Note: the PDK is modified. The flow below ran on IHP SG13G2 with a modified .lib file, in which the cells' delays, pin capacitances and power were randomly rescaled. The results are therefore not those of the original IHP SG13G2. The other PDK files (.lef, .gds, wire RC) are unchanged.

### src/rtl/mode_pattern_gen.sv
// -----------------------------------------------------------------------------
// mode_pattern_gen
//
// Multi-channel valid/ready pattern source. The per-channel datapath is chosen
// at elaboration by MODE:
//   0 = constant CONST_VAL
//   1 = wrapping counter 0..LIMIT
//   2 = walking one (rotate left, starts at 1)
// Each channel runs an IDLE/RUN/HOLD FSM and holds its own WIDTH-bit value
// register. The value advances only on an accepted beat.
//
// Optional feature macro: PATTERN_GEN_STALL_CNT_EN adds the stall_cnt port
// with a saturating 16-bit per-channel count of cycles that are valid but not
// ready.
//
// Ports:
//   clk        in   1               clock
//   rst_n      in   1               synchronous active-low reset
//   en         in   CHANNELS        per-channel enable (level)
//   out_ready  in   CHANNELS        consumer ready
//   out_valid  out  CHANNELS        data valid
//   out_data   out  CHANNELS*WIDTH  channel c at [c*WIDTH +: WIDTH]
//   wrap       out  CHANNELS        one-cycle pulse after the wrapping beat
//   stall_cnt  out  CHANNELS*16     only with PATTERN_GEN_STALL_CNT_EN
// -----------------------------------------------------------------------------
module mode_pattern_gen #(
  parameter int               WIDTH     = 8,
  parameter int               CHANNELS  = 2,
  parameter int               MODE      = 1,
  parameter logic [WIDTH-1:0] CONST_VAL = '0,
  parameter int               LIMIT     = 255
) (
  input  logic                      clk,
  input  logic                      rst_n,
  input  logic [CHANNELS-1:0]       en,
  input  logic [CHANNELS-1:0]       out_ready,
  output logic [CHANNELS-1:0]       out_valid,
  output logic [CHANNELS*WIDTH-1:0] out_data,
  output logic [CHANNELS-1:0]       wrap
`ifdef PATTERN_GEN_STALL_CNT_EN
  ,
  output logic [CHANNELS*16-1:0]    stall_cnt
`endif
);

  typedef enum logic [1:0] {
    S_IDLE = 2'd0,
    S_RUN  = 2'd1,
    S_HOLD = 2'd2
  } state_t;

  localparam logic [WIDTH-1:0] LIMIT_V = WIDTH'(LIMIT);
  localparam logic [WIDTH-1:0] INIT_V  = (MODE == 0) ? CONST_VAL :
                                         (MODE == 2) ? WIDTH'(1)  : '0;

  // The counter's last value must be representable in WIDTH bits.
  if (MODE == 1 && (LIMIT < 0 || longint'(LIMIT) >= (longint'(1) << WIDTH))) begin : g_bad_limit
    $error("mode_pattern_gen: LIMIT %0d does not fit in WIDTH %0d", LIMIT, WIDTH);
  end

  for (genvar c = 0; c < CHANNELS; c++) begin : g_ch
    state_t           r_state;
    state_t           w_state_nxt;
    logic             w_valid;
    logic             w_accept;
    logic [WIDTH-1:0] r_value;
    logic [WIDTH-1:0] w_next_value;
    logic             w_at_last;
    logic             r_wrap;

    // Pattern step: what the value becomes once the current beat is taken,
    // and whether taking it closes a full period of the pattern.
    if (MODE == 0) begin : g_const
      assign w_next_value = CONST_VAL;
      assign w_at_last    = 1'b0;
    end else if (MODE == 1) begin : g_counter
      assign w_at_last    = (r_value == LIMIT_V);
      assign w_next_value = w_at_last ? '0 : r_value + WIDTH'(1);
    end else if (MODE == 2) begin : g_walk
      assign w_at_last    = r_value[WIDTH-1];
      assign w_next_value = {r_value[WIDTH-2:0], r_value[WIDTH-1]};
    end else begin : g_bad_mode
      assign w_next_value = r_value;
      assign w_at_last    = 1'b0;
      $error("mode_pattern_gen: unsupported MODE %0d", MODE);
    end

    // NOTE: every output of this block gets a default before the case, so no
    // path through it can leave a signal unassigned and infer a latch.
    always_comb begin
      w_state_nxt = r_state;
      w_valid     = 1'b0;
      w_accept    = 1'b0;
      unique case (r_state)
        S_IDLE: begin
          if (en[c]) w_state_nxt = S_RUN;
        end
        S_RUN: begin
          w_valid  = 1'b1;
          w_accept = out_ready[c];
          if (!en[c]) w_state_nxt = out_ready[c] ? S_IDLE : S_HOLD;
        end
        S_HOLD: begin
          // Enable reasserting here only chooses where we go after the
          // pending beat is taken; the value stays frozen until then.
          w_valid  = 1'b1;
          w_accept = out_ready[c];
          if (out_ready[c]) w_state_nxt = en[c] ? S_RUN : S_IDLE;
        end
        default: w_state_nxt = S_IDLE;
      endcase
    end

    // NOTE: state is updated with non-blocking assignments so every register
    // samples the pre-edge values, independent of statement order.
    // NOTE: the value register is reset on purpose: out_data must show the
    // pattern's initial value straight out of reset, and a pending beat is
    // discarded rather than resumed.
    always_ff @(posedge clk) begin
      if (!rst_n) begin
        r_state <= S_IDLE;
        r_value <= INIT_V;
        r_wrap  <= 1'b0;
      end else begin
        r_state <= w_state_nxt;
        r_wrap  <= w_accept & w_at_last;
        if (w_accept) r_value <= w_next_value;
      end
    end

    assign out_valid[c]                 = w_valid;
    assign out_data[c*WIDTH +: WIDTH]   = r_value;
    assign wrap[c]                      = r_wrap;

`ifdef PATTERN_GEN_STALL_CNT_EN
    logic [15:0] r_stall;

    // Saturates instead of wrapping so a long stall never reads as a short one.
    always_ff @(posedge clk) begin
      if (!rst_n) begin
        r_stall <= '0;
      end else if (w_valid && !out_ready[c] && r_stall != 16'hFFFF) begin
        r_stall <= r_stall + 16'd1;
      end
    end

    assign stall_cnt[c*16 +: 16] = r_stall;
`endif
  end

endmodule

### config.mk
export PLATFORM = ihp-sg13g2
export DESIGN_NAME = mode_pattern_gen
export DESIGN_NICKNAME = d
export VERILOG_FILES = /design/src/rtl/mode_pattern_gen.sv
export SDC_FILE = /design/constraint.sdc
export NUM_CORES = 1
export LEC_CHECK = 0
export BUFFER_PORTS_ARGS = -buffer_cell sg13g2_buf_2
export CAP_MARGIN = 20
export CELL_PAD_IN_SITES_DETAIL_PLACEMENT = 0
export CELL_PAD_IN_SITES_GLOBAL_PLACEMENT = 1
export CORE_MARGIN = 20
export CORE_UTILIZATION = 40
export DETAILED_ROUTE_END_ITERATION = 10
export GPL_ROUTABILITY_DRIVEN = 0
export LIB_FILES = /design/modified/sg13g2_stdcell_typ_1p20V_25C.lib
export PLACE_DENSITY_LB_ADDON = 0.1
export SKIP_LAST_GASP = 1
export SYNTH_ARGS = -nofsm -noshare
export SYNTH_HDL_FRONTEND = slang
export SYNTH_SLANG_ARGS = --single-unit
### constraint.sdc
create_clock -name clk -period 2.7 [get_ports clk]
set_input_delay 0.135 -clock clk [delete_from_list [all_inputs] [get_ports clk]]
set_output_delay 0.135 -clock clk [all_outputs]
set_load 0.05 [all_outputs]
### ihp-sg13g2_excerpts/config.mk
# Some lines of ihp-sg13g2/config.mk
# The design's config.mk overrides what is set with ?=.
export DONT_USE_CELLS += \
sg13g2_lgcp_1 \
sg13g2_sighold \
sg13g2_slgcp_1 \
sg13g2_dfrbp_2
export IO_PLACER_V ?= Metal2
export IO_PLACER_H ?= Metal3
export CORE_MARGIN ?= 17.5
export PLACE_DENSITY ?= 0.65
export MIN_ROUTING_LAYER    ?= Metal2
export MAX_ROUTING_LAYER    ?= Metal5
### ihp-sg13g2_excerpts/tech.lef
# Some lines of ihp-sg13g2/lef/sg13g2_tech.lef
LAYER Metal2
  TYPE ROUTING ;
  DIRECTION VERTICAL ;
  PITCH 0.48 ;
  WIDTH 0.20 ;
END Metal2
LAYER Metal3
  TYPE ROUTING ;
  DIRECTION HORIZONTAL ;
  PITCH 0.42 ;
  WIDTH 0.20 ;
END Metal3
LAYER Metal4
  TYPE ROUTING ;
  DIRECTION VERTICAL ;
  PITCH 0.48 ;
  WIDTH 0.20 ;
END Metal4
LAYER Metal5
  TYPE ROUTING ;
  DIRECTION HORIZONTAL ;
  PITCH 0.42 ;
  WIDTH 0.20 ;
END Metal5
# Some lines of ihp-sg13g2/lef/sg13g2_stdcell.lef
SITE CoreSite
  CLASS CORE ;
  SIZE 0.48 BY 3.78 ;
END CoreSite
### ihp-sg13g2_excerpts/setRC.tcl
# Some lines of ihp-sg13g2/setRC.tcl
# Resistance in kohm and capacitance in pF, per um of wire. Final timing uses extracted values instead.
set_layer_rc -layer Metal2 -resistance 2.53519E-03 -capacitance 1.69121E-04
set_layer_rc -layer Metal3 -resistance 1.54329E-03 -capacitance 1.82832E-04
set_layer_rc -layer Metal4 -resistance 6.31424E-04 -capacitance 1.66454E-04
set_layer_rc -layer Metal5 -resistance 6.84051E-04 -capacitance 8.57431E-05
set_wire_rc -signal -resistance 2.07259E-03 -capacitance 1.73072E-04
set_wire_rc -clock -resistance 2.48603E-03 -capacitance 1.44812E-04
### ihp-sg13g2_excerpts/modified/cells.lib
/* Modified .lib (not the original IHP SG13G2 values) */
/* Excerpt of the modified library that the flow read. Cells: for some kinds of gate, the type with
   the most instances after synthesis (run 1). Some cells of the worst setup path after synthesis
   (run 1) are included. Some of that path's arcs have their delay table, with only the index points
   near the path's slews and loads. Where several tables fit an arc's edges, the slowest sets its
   delay; tables that set no delay on this path are left out. Further tables are examples, with
   their first few index points only. Everything else is left out. */
/* /design/modified/sg13g2_stdcell_typ_1p20V_25C.lib (modified) */
library (sg13g2_stdcell_typ_1p20V_25C) {
  delay_model : table_lookup;
  capacitive_load_unit (1,pf);
  leakage_power_unit : "1pW";
  time_unit : "1ns";
  voltage_unit : "1V";
  input_threshold_pct_fall : 50;
  input_threshold_pct_rise : 50;
  nom_voltage : 1.2;
  output_threshold_pct_fall : 50;
  output_threshold_pct_rise : 50;
  slew_lower_threshold_pct_fall : 20;
  slew_lower_threshold_pct_rise : 20;
  slew_upper_threshold_pct_fall : 80;
  slew_upper_threshold_pct_rise : 80;
  power_lut_template (POWER_7x7ds1) {
    variable_1 : input_transition_time;
    variable_2 : total_output_net_capacitance;
  }
  lu_table_template (TIMING_DELAY_7x7ds1) {
    variable_1 : input_net_transition;
    variable_2 : total_output_net_capacitance;
  }
  power_lut_template (passive_POWER_7x1ds1) {
    variable_1 : input_transition_time;
  }
  cell (sg13g2_a21oi_1) {
    area : 9.072;
    cell_leakage_power : 219.796;
    pin (Y) {
      direction : "output";
      function : "!((A1*A2)+B1)";
      timing () {
        related_pin : "A1";
        timing_sense : negative_unate;
        timing_type : combinational;
        cell_rise (TIMING_DELAY_7x7ds1) {
          index_1 ("0.0186, 0.0966, 0.174");
          index_2 ("0.001, 0.0234, 0.039");
          values ( \
            "0.0637979, 0.243036, 0.365481", \
            "0.098801, 0.28718, 0.410202", \
            "0.117962, 0.324295, 0.448882" \
          );
        }
      }
    }
    pin (A1) {
      direction : "input";
      capacitance : 0.0030742;
    }
    pin (A2) {
      direction : "input";
      capacitance : 0.00311048;
    }
    pin (B1) {
      direction : "input";
      capacitance : 0.00293586;
    }
  }
  cell (sg13g2_and2_1) {
    area : 9.072;
    cell_leakage_power : 211.919;
    pin (X) {
      direction : "output";
      function : "(A*B)";
    }
    pin (A) {
      direction : "input";
      capacitance : 0.00249171;
    }
    pin (B) {
      direction : "input";
      capacitance : 0.0024854;
    }
  }
  cell (sg13g2_and4_1) {
    area : 14.5152;
    pin (X) {
      direction : "output";
      function : "(A*B*C*D)";
      timing () {
        related_pin : "B";
        timing_sense : positive_unate;
        timing_type : combinational;
        cell_rise (TIMING_DELAY_7x7ds1) {
          index_1 ("0.174, 0.3294, 0.6408, 1.263");
          index_2 ("0.001, 0.0234");
          values ( \
            "0.31598, 0.46466", \
            "0.379902, 0.533747", \
            "0.473954, 0.638225", \
            "0.60484, 0.793884" \
          );
        }
      }
    }
    pin (A) {
      direction : "input";
      capacitance : 0.00232237;
    }
    pin (B) {
      direction : "input";
      capacitance : 0.00244587;
    }
    pin (C) {
      direction : "input";
      capacitance : 0.00244137;
    }
    pin (D) {
      direction : "input";
      capacitance : 0.00244917;
    }
  }
  cell (sg13g2_buf_1) {
    area : 7.2576;
    cell_leakage_power : 220.634;
    pin (X) {
      direction : "output";
      function : "A";
      timing () {
        related_pin : "A";
        timing_sense : positive_unate;
        timing_type : combinational;
        cell_rise (TIMING_DELAY_7x7ds1) {
          index_1 ("0.0186, 0.0966, 0.174");
          index_2 ("0.001, 0.0234");
          values ( \
            "0.0596411, 0.138378", \
            "0.0995692, 0.179074", \
            "0.124546, 0.204935" \
          );
        }
      }
    }
    pin (A) {
      direction : "input";
      capacitance : 0.00269343;
    }
  }
  cell (sg13g2_dfrbpq_1) {
    area : 48.9888;
    cell_leakage_power : 699.407;
    pin (Q) {
      direction : "output";
      function : "IQ";
      timing () {
        related_pin : "CLK";
        timing_sense : non_unate;
        timing_type : rising_edge;
        cell_rise (TIMING_DELAY_7x7ds1) {
          index_1 ("0.0186, 0.0966");
          index_2 ("0.039, 0.0648, 0.108");
          values ( \
            "0.418498, 0.532052, 0.720929", \
            "0.478952, 0.591941, 0.780942" \
          );
        }
      }
    }
    pin (CLK) {
      direction : "input";
      capacitance : 0.00271429;
      internal_power () {
        rise_power (passive_POWER_7x1ds1) {
          index_1 ("0.0186, 0.0966, 0.174");
          values ( \
            "0.0178958, 0.01727, 0.0173128" \
          );
        }
      }
    }
    pin (D) {
      direction : "input";
      capacitance : 0.00139123;
    }
    pin (RESET_B) {
      direction : "input";
      capacitance : 0.00498493;
    }
    ff (IQ,IQN) {
      clear : "RESET_B'";
      clocked_on : "CLK";
      next_state : "D";
    }
  }
  cell (sg13g2_inv_1) {
    area : 5.4432;
    cell_leakage_power : 131.677;
    pin (Y) {
      direction : "output";
      function : "!(A)";
      timing () {
        related_pin : "A";
        timing_sense : negative_unate;
        timing_type : combinational;
        cell_rise (TIMING_DELAY_7x7ds1) {
          index_1 ("0.0186, 0.0966");
          index_2 ("0.001, 0.0234");
          values ( \
            "0.0411294, 0.169794", \
            "0.0796668, 0.254758" \
          );
        }
      }
    }
    pin (A) {
      direction : "input";
      capacitance : 0.0030395;
    }
  }
  cell (sg13g2_mux2_1) {
    area : 18.144;
    cell_leakage_power : 327.631;
    pin (X) {
      direction : "output";
      function : "(!S*A0)+(S*A1)";
      timing () {
        related_pin : "A0";
        timing_sense : positive_unate;
        timing_type : combinational;
        cell_rise (TIMING_DELAY_7x7ds1) {
          index_1 ("0.0186, 0.0966");
          index_2 ("0.001, 0.0234");
          values ( \
            "0.139972, 0.265091", \
            "0.202892, 0.328601" \
          );
        }
      }
    }
    pin (A0) {
      direction : "input";
      capacitance : 0.00244688;
    }
    pin (A1) {
      direction : "input";
      capacitance : 0.00253846;
    }
    pin (S) {
      direction : "input";
      capacitance : 0.00444427;
    }
  }
  cell (sg13g2_nand2_1) {
    area : 7.2576;
    cell_leakage_power : 80.4331;
    pin (Y) {
      direction : "output";
      function : "!(A*B)";
    }
    pin (A) {
      direction : "input";
      capacitance : 0.00343426;
    }
    pin (B) {
      direction : "input";
      capacitance : 0.00354396;
    }
  }
  cell (sg13g2_nand4_1) {
    area : 10.8864;
    pin (Y) {
      direction : "output";
      function : "!(A*B*C*D)";
      timing () {
        related_pin : "D";
        timing_sense : negative_unate;
        timing_type : combinational;
        cell_fall (TIMING_DELAY_7x7ds1) {
          index_1 ("0.0966, 0.174");
          index_2 ("0.001, 0.0234");
          values ( \
            "0.119673, 0.318984", \
            "0.13915, 0.34478" \
          );
        }
      }
    }
    pin (A) {
      direction : "input";
      capacitance : 0.00341653;
    }
    pin (B) {
      direction : "input";
      capacitance : 0.0035823;
    }
    pin (C) {
      direction : "input";
      capacitance : 0.00360459;
    }
    pin (D) {
      direction : "input";
      capacitance : 0.00356921;
    }
  }
  cell (sg13g2_nor2_1) {
    area : 7.2576;
    cell_leakage_power : 153.408;
    pin (Y) {
      direction : "output";
      function : "!(A+B)";
      timing () {
        related_pin : "B";
        timing_sense : negative_unate;
        timing_type : combinational;
        cell_rise (TIMING_DELAY_7x7ds1) {
          index_1 ("0.0186, 0.0966, 0.174");
          index_2 ("0.001, 0.0234");
          values ( \
            "0.0598999, 0.283724", \
            "0.0985579, 0.343388", \
            "0.119439, 0.399599" \
          );
        }
      }
      internal_power () {
        related_pin : "B";
        rise_power (POWER_7x7ds1) {
          index_1 ("0.0186, 0.0966, 0.174");
          index_2 ("0.001, 0.0234, 0.039");
          values ( \
            "0.00261938, 0.0031093, 0.00311224", \
            "0.00252156, 0.00281228, 0.00285393", \
            "0.00270225, 0.00278635, 0.00280867" \
          );
        }
      }
    }
    pin (A) {
      direction : "input";
      capacitance : 0.00301027;
    }
    pin (B) {
      direction : "input";
      capacitance : 0.00288987;
    }
  }
  cell (sg13g2_o21ai_1) {
    area : 9.072;
    cell_leakage_power : 205.157;
    pin (Y) {
      direction : "output";
      function : "!((A1+A2)*B1)";
      timing () {
        related_pin : "A1";
        timing_sense : negative_unate;
        timing_type : combinational;
        cell_rise (TIMING_DELAY_7x7ds1) {
          index_1 ("0.0186, 0.0966");
          index_2 ("0.001, 0.0234");
          values ( \
            "0.0835519, 0.279534", \
            "0.119185, 0.32004" \
          );
        }
      }
    }
    pin (A1) {
      direction : "input";
      capacitance : 0.00262981;
    }
    pin (A2) {
      direction : "input";
      capacitance : 0.00260567;
    }
    pin (B1) {
      direction : "input";
      capacitance : 0.00250351;
    }
  }
  cell (sg13g2_or2_1) {
    area : 9.072;
    cell_leakage_power : 232.088;
    pin (X) {
      direction : "output";
      function : "(A+B)";
      timing () {
        related_pin : "A";
        timing_sense : positive_unate;
        timing_type : combinational;
        cell_rise (TIMING_DELAY_7x7ds1) {
          index_1 ("0.0186, 0.0966");
          index_2 ("0.001, 0.0234");
          values ( \
            "0.0817317, 0.177394", \
            "0.135619, 0.232041" \
          );
        }
      }
    }
    pin (A) {
      direction : "input";
      capacitance : 0.00259219;
    }
    pin (B) {
      direction : "input";
      capacitance : 0.00241198;
    }
  }
  cell (sg13g2_tiehi) {
    area : 7.2576;
    cell_leakage_power : 104.519;
    pin (L_HI) {
      direction : "output";
      function : "1";
    }
  }
  cell (sg13g2_xor2_1) {
    area : 14.5152;
    cell_leakage_power : 338.215;
    pin (X) {
      direction : "output";
      function : "(A^B)";
      timing () {
        related_pin : "B";
        timing_sense : positive_unate;
        timing_type : combinational;
        when : "!A";
        cell_fall (TIMING_DELAY_7x7ds1) {
          index_1 ("0.174, 0.3294, 0.6408");
          index_2 ("0.001, 0.0234");
          values ( \
            "0.164123, 0.24275", \
            "0.201187, 0.283653", \
            "0.250013, 0.340867" \
          );
        }
      }
      internal_power () {
        related_pin : "B";
        rise_power (POWER_7x7ds1) {
          index_1 ("0.0186, 0.0966");
          index_2 ("0.001, 0.0234, 0.039");
          values ( \
            "0.00838635, 0.0078922, 0.00763673", \
            "0.00756391, 0.0074984, 0.00733334" \
          );
        }
      }
    }
    pin (A) {
      direction : "input";
      capacitance : 0.00677942;
    }
    pin (B) {
      direction : "input";
      capacitance : 0.00606002;
    }
  }
}
Results with the modified .lib:
### The excerpt's cells in the synthesized netlist (run 1)

Instances and area
* dfrbpq_1: number 22, area 1077.8 sq um
* nor2_1: number 14, area 101.6 sq um
* nand2_1: number 10, area 72.6 sq um
* xor2_1: number 8, area 116.1 sq um
* a21oi_1: number 7, area 63.5 sq um
* inv_1: number 7, area 38.1 sq um
* buf_1: number 6, area 43.5 sq um
* nand4_1: number 5, area 54.4 sq um
* and2_1: number 4, area 36.3 sq um
* and4_1: number 2, area 29.0 sq um
* mux2_1: number 1, area 18.1 sq um
* o21ai_1: number 1, area 9.1 sq um
* or2_1: number 1, area 9.1 sq um
* tiehi: number 1, area 7.3 sq um
* types not in the excerpt (7): number 26, area 275.8 sq um
* total: number 115, area 1952.3 sq um

### Cell delays on the worst setup path before layout (run 1)

OpenSTA, ideal clock, no wires.

* kind: reg2reg
* launch clock arrival: 0.0000 ns

Arcs
* dfrbpq_1: timing arc CLK to Q, edge in and out rise to rise, input transition 0.0000 ns, load 0.0665 pF, cell delay 0.5252 ns, output arrival 0.5252 ns
* and4_1: timing arc B to X, edge in and out rise to rise, input transition 0.4359 ns, load 0.0027 pF, cell delay 0.4242 ns, output arrival 0.9494 ns
* buf_1: timing arc A to X, edge in and out rise to rise, input transition 0.0861 ns, load 0.0185 pF, cell delay 0.1563 ns, output arrival 1.1057 ns
* nand4_1: timing arc D to Y, edge in and out rise to fall, input transition 0.1022 ns, load 0.0060 pF, cell delay 0.1654 ns, output arrival 1.2710 ns
* xor2_1: timing arc B to X, edge in and out fall to fall, input transition 0.1759 ns, load 0.0028 pF, cell delay 0.1710 ns, output arrival 1.4420 ns
* nor2_1: timing arc B to Y, edge in and out fall to rise, input transition 0.1048 ns, load 0.0014 pF, cell delay 0.1050 ns, output arrival 1.5470 ns

* arrival: 1.5470 ns
* required time: 2.4856 ns
* path slack: 0.9386 ns

Results with the modified .lib:
==> results of run 1 <==
-- per-stage QoR --
stage | worst slack [ns] | hold slack (ns) | instances | instance area, µm² | util
after floorplan | 0.939 | 0.236 | 136 | 2100 | -
after global placement | 1.20 | 0.349 | 158 | 2310 | 0.516
after detailed placement | 1.01 | 0.353 | 158 | 2310 | 0.516
after CTS | 0.985 | 0.0866 | 165 | 2400 | 0.536
after global routing | 0.849 | 0.0827 | 165 | 2400 | 0.536
final | 1.03 | 0.0891 | 165 | 2400 | 0.536
-- layout make-up --
type | instances | area share
Inverter | 7 | 0.0159
Multi-Input combinational cell | 79 | 0.328
Timing Repair Buffer | 28 | 0.104
Sequential cell | 22 | 0.450
Clock buffer | 7 | 0.0363
Tie cell | 22 | 0.0666
-- logic make-up (layout without fill, tap and decap cells) --
family | after synthesis | after routing | share of synthesized area
and+or+nand+nor | 57 | 57 | 0.259
AOI/OAI and AO/OA | 8 | 8 | 0.0372
other | 1 | 22 | 0.00372
xor gates and xnor gates | 13 | 13 | 0.0967
muxes | 1 | 1 | 0.00929
buffers and inverters | 13 | 42 | 0.0418
DFF | 22 | 22 | 0.552
-- cells in the final DEF, fill, tap and decap left out, drive strengths merged --
cell,n
a21oi,7
xor2,8
nand4,5
nand2b,5
nand3,8
mux2,1
dfrbpq,22
tiehi,22
nand2,10
nor4,1
o21ai,1
xnor2,5
or2,1
and4,2
and3,1
inv,7
and2,4
nor3,6
nor2,14
buf,35
-- registers in the layout (all words and copies together) (netlist names) --
| register | flops |
|---|---|
| g_ch.r_state | 4 |
| g_ch.r_value | 16 |
| g_ch.r_wrap | 2 |
-- Yosys cell counts --
| cell type | instances |
|---|---|
| and2_1 | 4 |
| o21ai_1 | 1 |
| xor2_1 | 8 |
| nor4_1 | 1 |
| nand2b_1 | 5 |
| and3_1 | 1 |
| and4_1 | 2 |
| nand4_1 | 5 |
| nand3_1 | 8 |
| nor2_1 | 14 |
| nor3_1 | 5 |
| or2_1 | 1 |
| nor3_2 | 1 |
| tiehi | 1 |
| a21oi_1 | 7 |
| mux2_1 | 1 |
| inv_1 | 7 |
| xnor2_1 | 5 |
| buf_1 | 6 |
| dfrbpq_1 | 22 |
| nand2_1 | 10 |
-- layer usage --
metal / vias to the layer above / GRT usage
Metal3: 6 / 0.0688
Metal1: 474 / -
Metal2: 357 / 0.0983
Metal4: 0 / 0
Metal5: - / 0
-- worst paths after layout --
kind	startpoint	to	slack [ns]	cells after the start
min	en[0]	g_ch[0].r_state[0]	0.09	3
min reg2reg	g_ch[1].r_state[1]	g_ch[1].r_state[0]	0.50	1
max	g_ch[1].r_state[1]	g_ch[1].r_wrap	1.03	4
max reg2reg	g_ch[1].r_state[1]	g_ch[1].r_wrap	1.03	4
-- critical path, stage by stage, from the launching register on --
cell and delay [ns]:
dfrbpq_1 0.35, xor2_1 0.20, buf_1 0.25, nand3_1 0.20
nor4_1 0.37
-- power breakdown --
group	internal, mW	switching [mW]
clock network	0.111	0.0765
registers	0.719	0.00364
logic	0.0133	0.0246
total	0.843	0.105
==> flow_metrics.tcl, run 1 <==
set metrics [dict create \
    nNetsFinal 171 \
    drive_above_1_share 0.188 \
    start_util 0.437 \
    wl_metal4_um 18 \
    drv_fanout 0 \
    critPathKind "register to register" \
    grt_pass1_wl_um 5340 \
    fmax_mhz 598 \
    detailedRoute.firstIterationViolations 24 \
    worstSkewPairLatency_ns 0.24 \
    max_cap_violations 0 \
    layout-area-overhead-vs-synth_pct 22.8 \
    die_height_um 110 \
    cp-end-kind "register" \
    antenna_found_initial 0 \
    yosys_register_bits 22 \
    io-pin-count 26 \
    viasPerCell 5.07 \
    top_layer "Metal4" \
    syn_area_um2 1950 \
    taps 0 \
    fp.coreArea_um2 4470 \
    yosysUniqueCellTypes 21 \
    post_cts_resized 0 \
    tightest_slew_ns 0.296 \
    min_period_over_period 0.619 \
    crit_required_ns 2.63 \
    dr.pass1.iters 4 \
    ys_seq_area_frac 0.552 \
    skew_ns 0.00534 \
    synthCells 115 \
    irDropWorstVdd_uv 2570 \
    drc 0 \
    setup_viol 0 \
    hold_viol_final 0 \
    overflow 0 \
    slew_violations 0 \
    wl_metal3_um 1500 \
    yosys_warnings 1 \
    ctsHtreeMaxLevel 2 \
    cp.arrival_ns 1.60 \
    slew_headroom 0.882 \
    cts_tree "built" \
    fin_tns_setup_ns 0 \
    numCtsBuffers 5 \
    powerDensity_nw_per_um2 396 \
    synth_top_area_share 0.552 \
    track_usage 0.0409 \
    power_uw 948 \
    startpoint_type "register" \
    multi_input_area_um2 786 \
    wl_per_cell_um 20.1 \
    clock_path_buffers 2 \
    clock_sinks 22 \
    postCtsHoldBufs 0 \
    wl_um 3310 \
    wl_metal2_um 1790 \
    period_needed_ns 1.67 \
    final-seq-area_um2 1080 \
    synth_area_leaders "dfrbpq_1, xor2_1, nor2_1, nand2_1, nand3_1" \
    cts-root-buf "buf_4" \
    die_area_um2 12100 \
    rsz0062_at_grt "false" \
    fill_cells 264 \
    port_buffers 25 \
    die_w_um 110 \
    status "finished clean" \
    grt_pass1_vias 894 \
    path_max_fanout 8 \
    clkSlewWorstSetupHoldPaths_ns 0.06 \
    final_antenna_net_count 0 \
    n_antenna_cell 0 \
    synth_top_area_cell "dfrbpq_1" \
    power.leakage_nw 243 \
    grt_max_degree 9 \
    post-cts-setup-buffers 0 \
    rows 17 \
    hpwl_um 2560 \
    dr_total_vias 837 \
    synth_area_per_cell_um2 17.0 \
    hp-class "input port to register" \
]
Note: power is estimated with default switching activity, not from simulation.
==> run 2, diff against run 1 <==
Clock period 2.7 ns to 1.72 ns, I/O delays scaled along.
Results with the modified .lib:
==> run 2 against run 1 <==
Against the previous run:
- critical path depth unchanged
- clock power up 55%
- combinational power up 64%
- worst hold slack worse by 0.053 ns
- critical path type unchanged
- global-route usage about the same
- clock skew about the same
- highest routed layer unchanged
==> flow_metrics.tcl, run 2 (synthesis gave the netlist of run 1 again) <==
set metrics [dict create \
    layout_commonest_cell "buf_2" \
    clkSlewWorstSetupHoldPaths_ns 0.06 \
    clock_path_buffers 2 \
    irDropWorstVdd_uv 3220 \
    setup_viol 0 \
    numCtsBuffers 5 \
    pre_cts_ws_ns 0.152 \
    hpwl_um 2570 \
    skew_ns 0.00570 \
    cp-end-kind "register" \
    status "finished clean" \
    die_area_um2 12100 \
    drive_above_1_share 0.200 \
    drv_fanout 0 \
    overflow 0 \
    placed_cells 159 \
    power_mw 1.49 \
    worst_hold_slack_ns 0.0356 \
    globalRoutemetal3Util 0.0718 \
    powerDensity_nw_per_um2 611 \
    tightest_slew_ns 0.298 \
    clock_sinks 22 \
    start_util 0.437 \
    critPathKind "register to register" \
    detailedRoute.firstIterationViolations 19 \
    stdcell_count 170 \
    fin_ws_ns 0.241 \
    grt_pass1_vias 912 \
    crit_required_ns 1.76 \
    ctsHtreeMaxLevel 2 \
    die_height_um 110 \
    antenna_found_initial 0 \
    track_usage 0.0413 \
    nNetsFinal 175 \
    fin_area_um2 2430 \
    cp.arrival_ns 1.52 \
    final_antenna_net_count 0 \
    drc 0 \
    min_period_over_period 0.860 \
    startpoint_type "register" \
    layout-area-overhead-vs-synth_pct 24.7 \
    die_w_um 110 \
    largest-register "g_ch.r_value" \
    io-pin-count 26 \
    largest_reg_flops 16 \
    period_needed_ns 1.48 \
    rows 17 \
    use_metal2 0.0964 \
    wl_per_cell_um 19.3 \
    fmax_mhz 676 \
    n_antenna_cell 0 \
    most-common-layout-cells "buf_2, tiehi, dfrbpq_1" \
    fin_tns_setup_ns 0 \
    slew_violations 0 \
    path_max_fanout 5 \
    grt_pass1_wl_um 5460 \
    taps 0 \
    dr_total_vias 851 \
    fin_util 0.544 \
    viasPerCell 5.01 \
    hold_viol_final 0 \
    dpl_cell_area_um2 2320 \
    wl_um 3290 \
    grt_max_degree 9 \
    rsz0062_at_grt "false" \
    cts-root-buf "buf_4" \
    grt_busiest_layer "Metal2" \
    slew_headroom 0.881 \
    gr-usage-metal4 0 \
    port_buffers 25 \
    cts_tree "built" \
    max_cap_violations 0 \
    power.leakage_nw 238 \
    largestRegisters "g_ch.r_value x16, g_ch.r_state x4, g_ch.r_wrap x2" \
    fp.coreArea_um2 4470 \
    hp-class "input port to register" \
    worstSkewPairLatency_ns 0.25 \
    dr.pass1.iters 3 \
]
## run 2: cell types whose count changed in the layout (fill, tap and decap cells not counted)
cell      delta
dfrbpq_2     +3
dfrbpq_1     -3
inv_1        +2
buf_1        +3
## run 2: layout make-up
type | count | area, µm²
multi-input cells | 79 | 786
repair buffers | 32 | 278
clock inverters | 2 | 10.9
inverters | 7 | 38.1
flip-flops and latches | 22 | 1080
fillers | 265 | 2040
tie cells | 22 | 160
clock buffers | 6 | 79.8
## run 2: where the power goes
group          internal, mW  total, mW  switching, mW
Combinational        0.0232     0.0625         0.0393
Sequential             1.13       1.14        0.00578
Clock                 0.168      0.289          0.121
Total                  1.32       1.49          0.166
## run 2: routing by layer
layer   routed length [µm]  up-vias  part of all wire
Metal1                   -      482                 -
Metal2                1730      365              0.53
Metal3                1550        4              0.47
Metal4                  10        0            0.0030
Metal5                   0        -                 0
## run 2: timing repair
| action | CTS | global route |
|---|---|---|
| hold buffers | 0 | 0 |
| setup endpoints to repair | 0 | 1 |
| resized for setup | 0 | 0 |
| setup buffers | 0 | 3 |
## run 2: final timing paths
check / startpoint / end / slack, ns / cells past startpoint
worst min-delay path: en[0] / g_ch[0].r_state[0] / 0.04 / 3
worst min register to register: g_ch[0].r_state[1] / g_ch[0].r_state[0] / 0.51 / 1
worst max-delay path: g_ch[1].r_value[2] / g_ch[1].r_value[6] / 0.24 / 4
worst max register to register: g_ch[1].r_value[2] / g_ch[1].r_value[6] / 0.24 / 4
## run 2: worst max-delay path, cell delays in order (launching register included)
cell,delay [ns]
dfrbpq_2,0.35
and4_1,0.45
nand4_1,0.21
xor2_1,0.16
nor2_1,0.11
